<file path="config.mk">
export PLATFORM = ihp-sg13g2
export DESIGN_NAME = framebuffer_write_arbiter
export DESIGN_NICKNAME = d
export VERILOG_FILES = /design/src/rtl/framebuffer_write_arbiter.sv
export SDC_FILE = /design/constraint.sdc
export NUM_CORES = 1
export LEC_CHECK = 0
export BUFFER_PORTS_ARGS = -buffer_cell sg13g2_buf_4
export CAP_MARGIN = 20
export CORE_MARGIN = 35
export CORE_UTILIZATION = 35
export DETAILED_ROUTE_END_ITERATION = 8
export HOLD_SLACK_MARGIN = 0.05
export PLACE_DENSITY = 0.55
export SETUP_SLACK_MARGIN = 0.02
export SYNTH_ARGS = -nofsm -noshare
export SYNTH_HDL_FRONTEND = slang
export SYNTH_SLANG_ARGS = --single-unit
</file>
<file path="constraint.sdc">
create_clock -name i_Clock -period 2.9 [get_ports i_Clock]
set_input_delay 0 -clock i_Clock [delete_from_list [all_inputs] [get_ports i_Clock]]
set_output_delay 0 -clock i_Clock [all_outputs]
set_load 0.03 [all_outputs]
</file>
<file path="src/rtl/framebuffer_write_arbiter.sv">
// framebuffer_write_arbiter
// Owns the framebuffer write port. It shares the port between CPU pixel writes
// and a rectangle-fill engine, and turns scanout (x, y) into a linear read address.
module framebuffer_write_arbiter #(
  parameter int BITS_PER_PIXEL = 3,
  parameter int FRAME_WIDTH    = 640,
  parameter int FRAME_HEIGHT   = 480,
  localparam int ADDR_W = $clog2(FRAME_WIDTH * FRAME_HEIGHT - 1) + 1,
  localparam int XW     = $clog2(FRAME_WIDTH),
  localparam int YW     = $clog2(FRAME_HEIGHT)
) (
  input  logic                      i_Clock,
  input  logic                      i_Reset_N,
  input  logic                      i_Cpu_Valid,
  output logic                      o_Cpu_Ready,
  input  logic [ADDR_W-1:0]         i_Cpu_Addr,
  input  logic [BITS_PER_PIXEL-1:0] i_Cpu_Data,
  input  logic                      i_Fill_Start,
  input  logic [XW-1:0]             i_Fill_X0,
  input  logic [XW-1:0]             i_Fill_X1,
  input  logic [YW-1:0]             i_Fill_Y0,
  input  logic [YW-1:0]             i_Fill_Y1,
  input  logic [BITS_PER_PIXEL-1:0] i_Fill_Color,
  output logic                      o_Fill_Busy,
  output logic                      o_Fill_Done,
  input  logic                      i_Scan_Active,
  input  logic [XW-1:0]             i_Scan_X,
  input  logic [YW-1:0]             i_Scan_Y,
  output logic                      o_Write_Enable,
  output logic [ADDR_W-1:0]         o_Write_Addr,
  output logic [BITS_PER_PIXEL-1:0] o_Write_Data,
  output logic [ADDR_W-1:0]         o_Read_Addr
);

  localparam logic [XW-1:0]     X_MAX   = XW'(FRAME_WIDTH - 1);
  localparam logic [YW-1:0]     Y_MAX   = YW'(FRAME_HEIGHT - 1);
  localparam logic [ADDR_W-1:0] LINE_SZ = ADDR_W'(FRAME_WIDTH);

  typedef enum logic {IDLE, FILL} state_t;

  state_t                    state, next_state;
  logic                      cpu_hs, fill_grant, fill_last, start_empty, start_ok;
  logic [XW-1:0]             x1_clamped;
  logic [YW-1:0]             y1_clamped;
  logic                      last_grant_cpu;
  logic [XW-1:0]             cur_x, x0_r, x1_r;
  logic [YW-1:0]             cur_y, y1_r;
  logic [ADDR_W-1:0]         cur_addr, row_base;
  logic [BITS_PER_PIXEL-1:0] color_r;

  // Clamp the requested rectangle to the frame and decide whether it is empty
  always_comb begin
    x1_clamped  = (i_Fill_X1 > X_MAX) ? X_MAX : i_Fill_X1;
    y1_clamped  = (i_Fill_Y1 > Y_MAX) ? Y_MAX : i_Fill_Y1;
    start_empty = (i_Fill_X0 > x1_clamped) || (i_Fill_Y0 > y1_clamped);
    start_ok    = (state == IDLE) && i_Fill_Start && !start_empty;
    fill_last   = (cur_x == x1_r) && (cur_y == y1_r);
  end

  // State register
  always_ff @(posedge i_Clock) begin
    if (!i_Reset_N) state <= IDLE;
    else            state <= next_state;
  end

  // Next state: enter FILL on a non-empty start, leave on the last pixel's grant
  always_comb begin
    next_state = state;
    case (state)
      IDLE:    if (start_ok) next_state = FILL;
      FILL:    if (fill_grant && fill_last) next_state = IDLE;
      default: next_state = IDLE;
    endcase
  end

  // Arbitration: CPU always ready in IDLE, alternates with the fill engine in FILL
  always_comb begin
    o_Cpu_Ready = (state == IDLE) || !last_grant_cpu;
    cpu_hs      = i_Cpu_Valid && o_Cpu_Ready;
    fill_grant  = (state == FILL) && !cpu_hs;
  end

  // Registered write port and fill status flags
  always_ff @(posedge i_Clock) begin
    if (!i_Reset_N) begin
      o_Write_Enable <= 1'b0;
      o_Write_Addr   <= '0;
      o_Write_Data   <= '0;
      o_Fill_Busy    <= 1'b0;
      o_Fill_Done    <= 1'b0;
      last_grant_cpu <= 1'b0;
    end else begin
      o_Write_Enable <= cpu_hs || fill_grant;
      if (cpu_hs) begin
        o_Write_Addr <= i_Cpu_Addr;
        o_Write_Data <= i_Cpu_Data;
      end else if (fill_grant) begin
        o_Write_Addr <= cur_addr;
        o_Write_Data <= color_r;
      end
      if ((state == FILL) && cpu_hs) last_grant_cpu <= 1'b1;
      else if (fill_grant)           last_grant_cpu <= 1'b0;
      o_Fill_Busy <= (next_state == FILL);
      o_Fill_Done <= ((state == IDLE) && i_Fill_Start && start_empty) ||
                     (fill_grant && fill_last);
    end
  end

  // Fill cursor: one multiply at start, then only increments while walking rows
  always_ff @(posedge i_Clock) begin
    if (!i_Reset_N) begin
      cur_x    <= '0;
      cur_y    <= '0;
      x0_r     <= '0;
      x1_r     <= '0;
      y1_r     <= '0;
      color_r  <= '0;
      cur_addr <= '0;
      row_base <= '0;
    end else if (start_ok) begin
      cur_x    <= i_Fill_X0;
      cur_y    <= i_Fill_Y0;
      x0_r     <= i_Fill_X0;
      x1_r     <= x1_clamped;
      y1_r     <= y1_clamped;
      color_r  <= i_Fill_Color;
      row_base <= ADDR_W'(i_Fill_Y0) * LINE_SZ;
      cur_addr <= ADDR_W'(i_Fill_Y0) * LINE_SZ + ADDR_W'(i_Fill_X0);
    end else if (fill_grant && !fill_last) begin
      if (cur_x == x1_r) begin
        cur_x    <= x0_r;
        cur_y    <= cur_y + YW'(1);
        row_base <= row_base + LINE_SZ;
        cur_addr <= row_base + LINE_SZ + ADDR_W'(x0_r);
      end else begin
        cur_x    <= cur_x + XW'(1);
        cur_addr <= cur_addr + ADDR_W'(1);
      end
    end
  end

  // Scanout read address, held while outside the visible region
  always_ff @(posedge i_Clock) begin
    if (!i_Reset_N)         o_Read_Addr <= '0;
    else if (i_Scan_Active) o_Read_Addr <= ADDR_W'(i_Scan_Y) * LINE_SZ + ADDR_W'(i_Scan_X);
  end

endmodule

</file>
<file path="ihp-sg13g2_excerpts/config.mk">
# From ihp-sg13g2/config.mk (excerpt)
# A value set with ?= is a default, which the design's own settings replace.
export DONT_USE_CELLS += \
sg13g2_lgcp_1 \
sg13g2_sighold \
sg13g2_slgcp_1 \
sg13g2_dfrbp_2
export IO_PLACER_V ?= Metal2
export IO_PLACER_H ?= Metal3
export MIN_ROUTING_LAYER    ?= Metal2
export MAX_ROUTING_LAYER    ?= Metal5
</file>
<file path="ihp-sg13g2_excerpts/tech.lef">
# From ihp-sg13g2/lef/sg13g2_tech.lef (excerpt)
LAYER Metal2
  TYPE ROUTING ;
  DIRECTION VERTICAL ;
  PITCH 0.48 ;
  WIDTH 0.20 ;
END Metal2
LAYER Metal3
  TYPE ROUTING ;
  DIRECTION HORIZONTAL ;
  PITCH 0.42 ;
  WIDTH 0.20 ;
END Metal3
LAYER Metal4
  TYPE ROUTING ;
  DIRECTION VERTICAL ;
  PITCH 0.48 ;
  WIDTH 0.20 ;
END Metal4
LAYER Metal5
  TYPE ROUTING ;
  DIRECTION HORIZONTAL ;
  PITCH 0.42 ;
  WIDTH 0.20 ;
END Metal5
# From ihp-sg13g2/lef/sg13g2_stdcell.lef (excerpt)
SITE CoreSite
  CLASS CORE ;
  SIZE 0.48 BY 3.78 ;
END CoreSite
</file>
<file path="ihp-sg13g2_excerpts/setRC.tcl">
# From ihp-sg13g2/setRC.tcl (excerpt)
# Resistance in kohm and capacitance in pF, per um of wire. Final timing uses extracted values instead.
set_layer_rc -layer Metal2 -resistance 2.53519E-03 -capacitance 1.69121E-04
set_layer_rc -layer Metal3 -resistance 1.54329E-03 -capacitance 1.82832E-04
set_layer_rc -layer Metal4 -resistance 6.31424E-04 -capacitance 1.66454E-04
set_layer_rc -layer Metal5 -resistance 6.84051E-04 -capacitance 8.57431E-05
set_wire_rc -signal -resistance 2.07259E-03 -capacitance 1.73072E-04
set_wire_rc -clock -resistance 2.48603E-03 -capacitance 1.44812E-04
</file>
<file path="ihp-sg13g2_excerpts/cells.lib">
/* Parts of the Liberty data used for synthesis and timing (excerpt, values as in the source).
   Cells: for some kinds of gate, the type with the most instances after synthesis (run 1). Some
   cells of the worst setup path after synthesis (run 1) are included. Some of that path's arcs have
   their delay table, with only the index points near the path's slews and loads. Of an arc's
   conditions, only those that set its delay on the path are kept. The other tables are samples, cut
   to their first index points. Other cells, attributes and tables are omitted. */
/* ihp-sg13g2/lib/sg13g2_stdcell_typ_1p20V_25C.lib */
library (sg13g2_stdcell_typ_1p20V_25C) {
  delay_model : table_lookup;
  capacitive_load_unit (1,pf);
  leakage_power_unit : "1pW";
  time_unit : "1ns";
  voltage_unit : "1V";
  input_threshold_pct_fall : 50;
  input_threshold_pct_rise : 50;
  nom_temperature : 25;
  nom_voltage : 1.2;
  output_threshold_pct_fall : 50;
  output_threshold_pct_rise : 50;
  slew_lower_threshold_pct_fall : 20;
  slew_lower_threshold_pct_rise : 20;
  slew_upper_threshold_pct_fall : 80;
  slew_upper_threshold_pct_rise : 80;
  operating_conditions (sg13g2_stdcell_typ_1p20V_25C) {
    process : 1;
    temperature : 25;
    voltage : 1.2;
  }
  lu_table_template (TIMING_DELAY_7x7ds1) {
    variable_1 : input_net_transition;
    variable_2 : total_output_net_capacitance;
  }
  power_lut_template (passive_POWER_7x1ds1) {
    variable_1 : input_transition_time;
  }
  cell (sg13g2_a21oi_1) {
    area : 9.072;
    cell_leakage_power : 114.477;
    pin (Y) {
      direction : "output";
      function : "!((A1*A2)+B1)";
      max_capacitance : 0.3;
    }
    pin (A1) {
      direction : "input";
      capacitance : 0.00301392;
      rise_capacitance : 0.00298592;
      fall_capacitance : 0.00304192;
    }
    pin (A2) {
      direction : "input";
      capacitance : 0.00304949;
      rise_capacitance : 0.00309582;
      fall_capacitance : 0.00300316;
    }
    pin (B1) {
      direction : "input";
      capacitance : 0.00287829;
      rise_capacitance : 0.0029488;
      fall_capacitance : 0.00280779;
    }
  }
  cell (sg13g2_and2_1) {
    area : 9.072;
    pin (X) {
      direction : "output";
      function : "(A*B)";
      max_capacitance : 0.3;
      timing () {
        related_pin : "B";
        timing_sense : positive_unate;
        timing_type : combinational;
        cell_rise (TIMING_DELAY_7x7ds1) {
          index_1 ("0.0966, 0.174, 0.3294");
          index_2 ("0.001, 0.0234");
          values ( \
            "0.101782, 0.171414", \
            "0.12286, 0.19369", \
            "0.153264, 0.226618" \
          );
        }
      }
    }
    pin (A) {
      direction : "input";
      capacitance : 0.00254256;
      rise_capacitance : 0.00254437;
      fall_capacitance : 0.00254074;
    }
    pin (B) {
      direction : "input";
      capacitance : 0.00253612;
      rise_capacitance : 0.0025895;
      fall_capacitance : 0.00248274;
    }
  }
  cell (sg13g2_dfrbpq_1) {
    area : 48.9888;
    cell_leakage_power : 510.516;
    pin (Q) {
      direction : "output";
      function : "IQ";
      max_capacitance : 0.3;
      timing () {
        related_pin : "CLK";
        timing_sense : non_unate;
        timing_type : rising_edge;
        cell_rise (TIMING_DELAY_7x7ds1) {
          index_1 ("0.0186, 0.0966, 0.174");
          index_2 ("0.001, 0.0234, 0.039");
          values ( \
            "0.156312, 0.221556, 0.264872", \
            "0.193883, 0.259702, 0.303134", \
            "0.219552, 0.28525, 0.328671" \
          );
        }
      }
    }
    pin (CLK) {
      direction : "input";
      capacitance : 0.00276968;
      rise_capacitance : 0.00296935;
      fall_capacitance : 0.00253673;
      internal_power () {
        rise_power (passive_POWER_7x1ds1) {
          index_1 ("0.0186, 0.0966");
          values ( \
            "0.0110468, 0.0106605" \
          );
        }
      }
    }
    pin (D) {
      direction : "input";
      capacitance : 0.00141962;
      rise_capacitance : 0.00140953;
      fall_capacitance : 0.00142972;
    }
    pin (RESET_B) {
      direction : "input";
      capacitance : 0.00508666;
      rise_capacitance : 0.00509659;
      fall_capacitance : 0.00507838;
    }
    ff (IQ,IQN) {
      clear : "RESET_B'";
      clocked_on : "CLK";
      next_state : "D";
    }
  }
  cell (sg13g2_mux2_1) {
    area : 18.144;
    pin (X) {
      direction : "output";
      function : "(!S*A0)+(S*A1)";
      max_capacitance : 0.3;
      timing () {
        related_pin : "A1";
        timing_sense : positive_unate;
        timing_type : combinational;
        cell_fall (TIMING_DELAY_7x7ds1) {
          index_1 ("0.0186, 0.0966");
          index_2 ("0.001, 0.0234");
          values ( \
            "0.0969935, 0.171768", \
            "0.128675, 0.204437" \
          );
        }
      }
    }
    pin (A0) {
      direction : "input";
      capacitance : 0.00278055;
      rise_capacitance : 0.00282301;
      fall_capacitance : 0.00273808;
    }
    pin (A1) {
      direction : "input";
      capacitance : 0.00288461;
      rise_capacitance : 0.0029269;
      fall_capacitance : 0.00284232;
    }
    pin (S) {
      direction : "input";
      capacitance : 0.00505031;
      rise_capacitance : 0.00509659;
      fall_capacitance : 0.00500403;
    }
  }
  cell (sg13g2_nand2_1) {
    area : 7.2576;
    cell_leakage_power : 81.2456;
    pin (Y) {
      direction : "output";
      function : "!(A*B)";
      max_capacitance : 0.3;
      timing () {
        related_pin : "B";
        timing_sense : negative_unate;
        timing_type : combinational;
        cell_fall (TIMING_DELAY_7x7ds1) {
          index_1 ("0.0186, 0.0966, 0.174, 0.3294");
          index_2 ("0.001, 0.0234, 0.039");
          values ( \
            "0.0350609, 0.128175, 0.191859", \
            "0.0596944, 0.16506, 0.229528", \
            "0.0739712, 0.196359, 0.264002", \
            "0.0923331, 0.247586, 0.323694" \
          );
        }
      }
    }
    pin (A) {
      direction : "input";
      capacitance : 0.00288593;
      rise_capacitance : 0.00292764;
      fall_capacitance : 0.00284422;
    }
    pin (B) {
      direction : "input";
      capacitance : 0.00297812;
      rise_capacitance : 0.00309603;
      fall_capacitance : 0.0028602;
    }
  }
  cell (sg13g2_nor2_1) {
    area : 7.2576;
    cell_leakage_power : 82.9235;
    pin (Y) {
      direction : "output";
      function : "!(A+B)";
      max_capacitance : 0.3;
    }
    pin (A) {
      direction : "input";
      capacitance : 0.00304068;
      rise_capacitance : 0.00301218;
      fall_capacitance : 0.00306918;
    }
    pin (B) {
      direction : "input";
      capacitance : 0.00291906;
      rise_capacitance : 0.00299277;
      fall_capacitance : 0.00284534;
    }
  }
  cell (sg13g2_nor3_2) {
    area : 16.3296;
    pin (Y) {
      direction : "output";
      function : "!(A+B+C)";
      max_capacitance : 0.6;
      timing () {
        related_pin : "C";
        timing_sense : negative_unate;
        timing_type : combinational;
        cell_rise (TIMING_DELAY_7x7ds1) {
          index_1 ("0.0186, 0.0966, 0.174");
          index_2 ("0.001, 0.0468");
          values ( \
            "0.0462979, 0.253526", \
            "0.0695274, 0.282839", \
            "0.0837911, 0.313448" \
          );
        }
      }
    }
    pin (A) {
      direction : "input";
      capacitance : 0.00575969;
      rise_capacitance : 0.00569391;
      fall_capacitance : 0.00582547;
    }
    pin (B) {
      direction : "input";
      capacitance : 0.0057518;
      rise_capacitance : 0.00575015;
      fall_capacitance : 0.00575344;
    }
    pin (C) {
      direction : "input";
      capacitance : 0.00557185;
      rise_capacitance : 0.00574315;
      fall_capacitance : 0.00540054;
    }
  }
  cell (sg13g2_o21ai_1) {
    area : 9.072;
    cell_leakage_power : 126.64;
    pin (Y) {
      direction : "output";
      function : "!((A1+A2)*B1)";
      max_capacitance : 0.3;
    }
    pin (A1) {
      direction : "input";
      capacitance : 0.00337155;
      rise_capacitance : 0.00346418;
      fall_capacitance : 0.00327892;
    }
    pin (A2) {
      direction : "input";
      capacitance : 0.0033406;
      rise_capacitance : 0.00352754;
      fall_capacitance : 0.00315366;
    }
    pin (B1) {
      direction : "input";
      capacitance : 0.00320963;
      rise_capacitance : 0.00329962;
      fall_capacitance : 0.00311964;
    }
  }
  cell (sg13g2_xor2_1) {
    area : 14.5152;
    pin (X) {
      direction : "output";
      function : "(A^B)";
      max_capacitance : 0.3;
      timing () {
        related_pin : "B";
        timing_sense : positive_unate;
        timing_type : combinational;
        when : "!A";
        cell_fall (TIMING_DELAY_7x7ds1) {
          index_1 ("0.0186, 0.0966");
          index_2 ("0.001, 0.0234");
          values ( \
            "0.0809645, 0.141876", \
            "0.112178, 0.174534" \
          );
        }
      }
    }
    pin (A) {
      direction : "input";
      capacitance : 0.00574527;
      rise_capacitance : 0.00581365;
      fall_capacitance : 0.00567688;
    }
    pin (B) {
      direction : "input";
      capacitance : 0.00513561;
      rise_capacitance : 0.00521677;
      fall_capacitance : 0.00505445;
    }
  }
}
</file>
# Use of the excerpt's cells after synthesis (run 1)
synth_cell_usage:
  columns: ["cell_type", "n", "total_area_um2"]
  rows:
  - ["a21oi_1", 156, 1415.2]
  - ["nand2_1", 151, 1095.9]
  - ["dfrbpq_1", 130, 6368.5]
  - ["nor2_1", 121, 878.2]
  - ["o21ai_1", 107, 970.7]
  - ["and2_1", 56, 508.0]
  - ["xor2_1", 37, 537.1]
  - ["mux2_1", 8, 145.2]
  - ["nor3_2", 3, 49.0]
  - ["types not in the excerpt (26)", 505, 5322.2]
  - ["all cells", 1274, 17289.9]

# Slew, load and delay along the worst setup path after synthesis (run 1)
# Ideal clock, no wire load.
synth_launch:
  kind: "reg2reg"
  launch_clock_arrival_ns: 0.0000
synth_arcs:
  columns: ["cell_type", "arc", "edges", "input_transition_ns", "fanout", "load_pF", "cell_delay_ns"]
  rows:
  - ["dfrbpq_1", "CLK to Q", "rise to rise", 0.0000, 2, 0.0323, 0.2371]
  - ["buf_1", "A to X", "rise to rise", 0.1387, 9, 0.0277, 0.1729]
  - ["nand2_1", "B to Y", "rise to fall", 0.1216, 3, 0.0353, 0.2253]
  - ["nand2_1", "B to Y", "fall to rise", 0.2097, 4, 0.0103, 0.1158]
  - ["nand2_1", "B to Y", "rise to fall", 0.0892, 3, 0.0104, 0.1012]
  - ["nor3_2", "C to Y", "fall to rise", 0.0861, 3, 0.0110, 0.1128]
  - ["and2_1", "B to X", "rise to rise", 0.1131, 1, 0.0023, 0.1103]
  - ["buf_1", "A to X", "rise to rise", 0.0267, 4, 0.0125, 0.0869]
  - ["nand2_1", "B to Y", "rise to fall", 0.0606, 1, 0.0050, 0.0664]
  - ["xor2_1", "B to X", "fall to fall", 0.0546, 1, 0.0028, 0.1004]
  - ["mux2_1", "A1 to X", "fall to fall", 0.0470, 1, 0.0028, 0.1147]
  - ["nor2_1", "B to Y", "fall to rise", 0.0358, 1, 0.0014, 0.0430]
synth_path_end:
  t_arrival_ns: 1.4868
  required_ns: 2.7778
  slack_ns: 1.2909

==> results of run 1 <==
registers in the layout (all words and copies together), names as in the netlist:
name	cells
o_Write_Addr	20
x0_r	10
o_Write_Enable	1
x1_r	10
cur_x	10
o_Fill_Done	1
y1_r	9
o_Write_Data	3
cur_addr	20
color_r	3
last_grant_cpu	1
cur_y	9
o_Read_Addr	19
o_Fill_Busy	1
row_base	13
final cells by class:
cell class              instances  share of cell area (%)
multi-input cells             970                    41.2
flip-flops and latches        130                    27.8
repair buffers                343                    19.2
clock buffers                  49                    6.56
tie cells                     131                    4.15
inverters                      42                   0.997
clock inverters                 2                  0.0475
cells in the mapped netlist (all sizes together):
cell type / n / area (um2)
and2: 56 / 508
nand2b: 28 / 254
and3: 8 / 102
or2: 12 / 109
xor2: 37 / 537
nor4: 6 / 65.3
and4: 9 / 131
inv: 42 / 229
tiehi: 1 / 7.26
nand3b: 4 / 50.8
mux2: 8 / 145
buf: 130 / 1230
a22oi: 34 / 369
xnor2: 65 / 943
nand3: 30 / 272
nor3: 27 / 267
nor2b: 34 / 312
o21ai: 107 / 971
nand2: 151 / 1100
tielo: 1 / 7.26
a21o: 11 / 140
a21oi: 158 / 1440
a221oi: 37 / 537
nor2: 122 / 889
nand4: 18 / 196
dfrbpq: 130 / 6370
or4: 4 / 58.1
or3: 4 / 50.8
where the power goes:
| part | total (mW) | internal, mW | switching, mW |
|---|---|---|---|
| combinational | 0.995 | 0.446 | 0.548 |
| clock | 2.33 | 1.64 | 0.690 |
| sequential | 2.65 | 2.58 | 0.0676 |
| total | 5.97 | 4.67 | 1.31 |
worst max-delay path, delay by kind of cell:
family	cells	cell delay, ps
buf+inv	6	1500
compound gates	5	880
simple gates	3	350
how the worst max path moves through the flow:
stage / end / cells past startpoint
floorplan: row_base[17] / 11
global placement: cur_addr[17] / 13
detailed placement: cur_addr[17] / 13
CTS: x1_r[7] / 14
global route: x1_r[7] / 14
finish: x1_r[7] / 14
cell families after synthesis:
group	synth area share, %
DFF	36.8
AOI/OAI and AO/OA	20.0
buffers and inverters	8.45
other	0.0840
and+or+nand+nor	25.2
muxes	0.840
xor gates and xnor gates	8.56
metal layers:
layer | share of wire [%] | routed length (um) | up-vias
Metal5 | 0.018 | 8 | -
Metal4 | 1.7 | 750 | 3
Metal1 | - | - | 5079
Metal3 | 43 | 18700 | 148
Metal2 | 55 | 23900 | 4370
layout by cell type (no fill, tap or decap), types with 8 or more instances in the layout:
cell             n
nor3_1          24
xor2_1          37
dfrbpq_1       130
nand3_1         30
nor2_1         121
inv_1           44
buf_1          104
mux2_1           8
nand2_1        151
and4_1           9
nor2b_1         33
nand2b_1        28
and2_1          56
a221oi_1        37
buf_8           33
a22oi_1         34
or2_1           12
buf_4          133
dlygate4sd3_1  105
a21o_1          11
o21ai_1        107
nand4_1         18
and3_1           8
xnor2_1         65
buf_16          16
tiehi          130
a21oi_1        156
timing repair:
| item | CTS | global route |
|---|---|---|
| endpoints found under the hold margin | 95 | 1 |
| setup endpoints to repair | 0 | 0 |
| hold buffers | 103 | 2 |
==> summary.md, run 1 <==
| Metric | Value |
|---|---|
| Post-Route WL | 43300 um |
| Mapped Cells | 1274 |
| CP Launch Type | input pin |
| Max Clk Rate | 400 MHz |
| R2R cell count | 10 |
| Total Power | 5.97 mW |
| Period utilization | 86.2% |
| Yosys warning count | 1 |
| DRT iter0 DRCs | 438 |
| Clock-pin slew on the worst setup and hold paths | 30 ps |
| DR vias | 9600 |
| Hold Path Class | in -> reg |
| Hold Startpoint | i_Scan_Y[7] |
| Post-CTS setup repair buffer count | 0 |
| Max-fanout violation count | 1 |
| H-tree lvl count | 5 |
| Grt peak-use layer | Metal2 |
| Finished Layout Cells | 1667 |
| Pre-CTS WS | 663 ps |
| Clk buf depth | 3 |
| Layout area overhead | 32.5% |
| Cell area after layout | 22900 um2 |
| FF-to-FF Start | o_Fill_Busy |
| WHS | 93.4 ps |
| Global-route wire length before repair | 65900 um |
| PortBufs | 133 |
| Power density over the cells | 261 nW/um2 |
| Initial Utilization | 35.6% |
| CTS buffer count | 49 |
| Period minus WS final | 2500 ps |
| Setup violators final | 0 |
| Die width | 292 um |
| Worst VDD drop | 12700 uV |
| Routing usage on Metal3 | 10.4% |
| Post_cts resized | 0 |
| Number of cells on the worst hold path | 6 |
| Drt pass-1 iters | 5 |
| Routability cong. | 0.537 |
| CP most frequent cell | buf_1 |
| Worst path max stage delay | 390 ps |
| Worst setup path class | in -> reg |
| Crit-path cells | dlygate4sd3_1 > buf_4 > nor2b_1 > nor4_1 > o21ai_1 > a221oi_1 > o21ai_1 > a21oi_2 > buf_1 > buf_1 > buf_1 > nand3b_1 > dlygate4sd3_1 > a21oi_1 |
| Sequential cell area | 6370 um2 |
| Wire length per cell | 26.0 um |
| Final slew viol count | 0 |
| GR Util Metal2 | 16.3% |
| Setup TNS Final | 0 ps |
| WP data arrival | 2740 ps |
| Clk Latency, worst-skew pair | 380 ps |
| Unique masters post-synth | 35 |
| Initial antenna violation count | 0 |
| CTS tree | built |
| Row Count | 58 |
| GRT Util Overall | 6.54% |
| Placed cell count | 1511 |
| Tapcells inserted | 0 |
| Post-detail-place hpwl | 33400 um |
| Layout fillers | 2980 |
| Failing checks | max-fanout violations |
| Fin nets | 1755 |
| Vias in the first global route | 9858 |
| Max Cap Viol | 0 |
| End of the worst hold path | o_Read_Addr[18] |
| Footprint of the multi-input gates | 9450 um2 |
| Placed inst area | 19700 um2 |
| Crit path launch | i_Fill_X0[5] |
| Total core area | 48600 um2 |
| Max FO, Critical Path | 8 |
| Worst reg2reg setup slack | 630 ps |
| Reg2reg end | x1_r[7] |
| Layout Skew | 21.5 ps |
| Slowest stage cell, crit path | dlygate4sd3_1 |
| # diodes | 0 |
| CTS sink count | 130 |
| Pleak | 1740 nW |
| Clock root buffer | buf_8 |
| Status | finished, violations left |
| Die area | 85400 um2 |
| Pin count of the biggest net entering global routing | 17 |
| #FFs+latches synth | 130 |
| Die height | 292 um |
| Critical path required time | 3140 ps |
| Worst setup margin | 401 ps |
| DRC violations left | 0 |
| Worst-Margin Slew | 458 ps |
| DRT antenna net count | 0 |
| Global route total overflow | 0 |
| Unrepaired setup endpoints after global routing | no |
| Worst relative slew slack | 81.7% |
| Mapped Area | 17300 um2 |
| Syn Area/Cell | 13.6 um2 |
| Post-synthesis sequential area ratio | 36.8% |
| Share of post-route cells with drive strength above 1 | 11.4% |
| # IOs | 135 |
| Metal4 Use GR | 0.0595% |
| Vias per cell | 5.76 |
| Final design utilization | 47.1% |
| CP endpoint kind | flip-flop |
| Hold Vio Cnt, Final | 0 |
No activity file was read; power rests on OpenSTA's default activity.
==> run 2, diff against run 1 <==
Settings changed: PLACE_DENSITY 0.55 to 0.52.
Clock period 2.9 ns to 2.7 ns, I/O delays scaled along.
==> run 2 against run 1 <==
Net effect:
- the flow still finishes with violations (max-fanout violations)
- sequential power increased by 7.5%
- global-route usage hardly changed
- die area unchanged
- critical path depth increased by 1
- sequential share of layout area about the same
- utilization hardly changed
- clock power increased by 7%
- first-iteration DRC count did not move
- highest routed layer is now Metal4
==> summary.md, run 2 (synthesized netlist as in run 1, its figures left out) <==
| Metric | Value |
|---|---|
| DRT iter0 DRCs | 438 (unchanged) |
| Vias in the first global route | 9901 (+0.44%) |
| Setup violators final | 0 (unchanged) |
| Wire length per cell | 25.7 um (-0.96%) |
| DRT antenna net count | 0 (unchanged) |
| Post-detail-place hpwl | 33900 um (+1.6%) |
| Critical path required time | 2940 ps (-200 ps) |
| Commonest non-fill, non-tap cell in the layout | a21oi_1 |
| GRT Util Overall | 6.58% (+0.045 points) |
| Hold Path Class | in -> reg |
| CTS sink count | 130 (unchanged) |
| Hold Vio Cnt, Final | 0 (unchanged) |
| Vias per cell | 5.65 (-1.9%) |
| Clk Latency, worst-skew pair | 370 ps (about the same) |
| Setup TNS Final | 0 ps (unchanged) |
| Global-route wire length before repair | 66800 um (+1.3%) |
| Die width | 292 um (unchanged) |
| Drt pass-1 iters | 5 (unchanged) |
| CP endpoint kind | flip-flop |
| Worst relative slew slack | 81.8% (about the same) |
| Unrepaired setup endpoints after global routing | no |
| Max Cap Viol | 0 (unchanged) |
| Die height | 292 um (unchanged) |
| Max-fanout violation count | 1 (unchanged) |
| Failing checks | max-fanout violations |
| # diodes | 0 (unchanged) |
| Post_cts resized | 0 (unchanged) |
| Layout area overhead | 32.6% (about the same) |
| Max FO, Critical Path | 8 (unchanged) |
| Worst-Margin Slew | 458 ps (-0.755 ps) |
| Final slew viol count | 0 (unchanged) |
| Clk buf depth | 3 (unchanged) |
| Clock-pin slew on the worst setup and hold paths | 30 ps (about the same) |
| Fin nets | 1758 (+0.17%) |
| Worst setup path class | in -> reg |
| CP Launch Type | input pin |
| Share of post-route cells with drive strength above 1 | 11.6% (+0.16 points) |
| Cell area after layout | 22900 um2 (about the same) |
| Total core area | 48600 um2 (unchanged) |
| Die area | 85400 um2 (unchanged) |
| Pin count of the biggest net entering global routing | 17 (unchanged) |
| Row Count | 58 (unchanged) |
| CTS tree | built |
| PortBufs | 133 (unchanged) |
| Regs by FF count | cur_addr: 20 flops, o_Write_Addr: 20 flops, o_Read_Addr: 19 flops |
| CTS buffer count | 49 (unchanged) |
| # IOs | 135 (unchanged) |
| Clock root buffer | buf_8 |
| Status | finished, violations left |
| Layout fillers | 3007 (+0.91%) |
| Routability cong. | 0.543 (+1.1%) |
| Initial antenna violation count | 0 (unchanged) |
| Worst VDD drop | 7330 uV (-42%) |
| Global route total overflow | 0 (unchanged) |
| Layout Skew | 10.4 ps (-11.1 ps) |
| Initial Utilization | 35.6% (unchanged) |
| Post-Route WL | 43000 um (-0.78%) |
| Power density over the cells | 279 nW/um2 (+7.1%) |
| DRC violations left | 0 (unchanged) |
| Period minus WS final | 2350 ps |
| Max Clk Rate | 425 MHz |
| H-tree lvl count | 5 (unchanged) |
| Period utilization | 87.2% |
| Pleak | 1730 nW (-0.61%) |
| Tapcells inserted | 0 (unchanged) |
| Most frequent cells in the layout | a21oi_1 (156), nand2_1 (151), buf_4 (133), dfrbpq_1 (130), tiehi (130) |
| WP data arrival | 2590 ps (-150 ps) |
| Placed inst area | 19700 um2 (+0.21%) |
| DR vias | 9437 (-1.7%) |
run 2: changes by cell type in the layout (fill, tap and decap cells not counted):
cell           previous run  this run
buf_1                   104       106
buf_2                     1         4
dlygate4sd3_1           105       103
run 2: area by class of cell:
cell class,count,area (um2),share of cell area (%)
Timing Repair Buffer,346,4420,19.3
Clock buffer,49,1500,6.56
Tie cell,131,951,4.15
Inverter,42,229,0.997
Multi-Input combinational cell,970,9450,41.2
Sequential cell,130,6370,27.8
Clock inverter,2,10.9,0.0475
run 2: where the power goes:
part	internal, mW	switching [mW]	total, mW
logic	0.479	0.581	1.06
registers	2.78	0.0728	2.85
clock network	1.76	0.732	2.49
total	5.01	1.39	6.40
run 2: routing by layer:
metal / GRT usage (%) / part of all wire, % / routed length [um]
Metal5: 0 / 0 / 0
Metal3: 10.4 / 44 / 18800
Metal4: 0 / 0.99 / 427
Metal2: 16.5 / 55 / 23800
run 2: worst paths after layout:
kind                   start         endpoint  slack, ps  depth (start not counted)
min reg2reg  o_Write_Addr[2]  o_Write_Addr[2]        280                          2
max reg2reg         cur_x[0]         cur_x[3]        580                          9
min              i_Scan_X[7]   o_Read_Addr[9]         90                          6
max             i_Fill_Y1[6]          y1_r[5]        350                         15
run 2: what timing repair did:
| item | CTS | global route |
|---|---|---|
| setup buffers | 0 | 0 |
| endpoints found under the hold margin | 95 | 0 |
| hold buffers | 103 | 0 |
run 2: metrics by stage:
| step | cells | util (%) | hold slack [ps] | power [mW] | setup WS (ps) |
|---|---|---|---|---|---|
| finish | 1670 | 47.2 | 90.5 | 6.40 | 346 |
| global route | 1670 | 47.2 | 100 | 6.66 | 134 |
| CTS | 1670 | 47.2 | 60.4 | 6.44 | 338 |
| detailed placement | 1516 | 40.6 | 178 | 3.83 | 490 |
| global placement | 1516 | 40.6 | 174 | 3.83 | 482 |
| floorplan | 1403 | - | 106 | 3.52 | 1090 |
run 2: critical path, stage by stage:
cell and delay [ps]:
dlygate4sd3_1 360, buf_4 110, and4_1 220, buf_1 170
a21oi_1 90, or2_1 110, nand4_1 50, a221oi_1 160
a21oi_2 150, buf_1 210, buf_1 210, buf_1 180
nand3_1 110, dlygate4sd3_1 400, a21oi_1 70
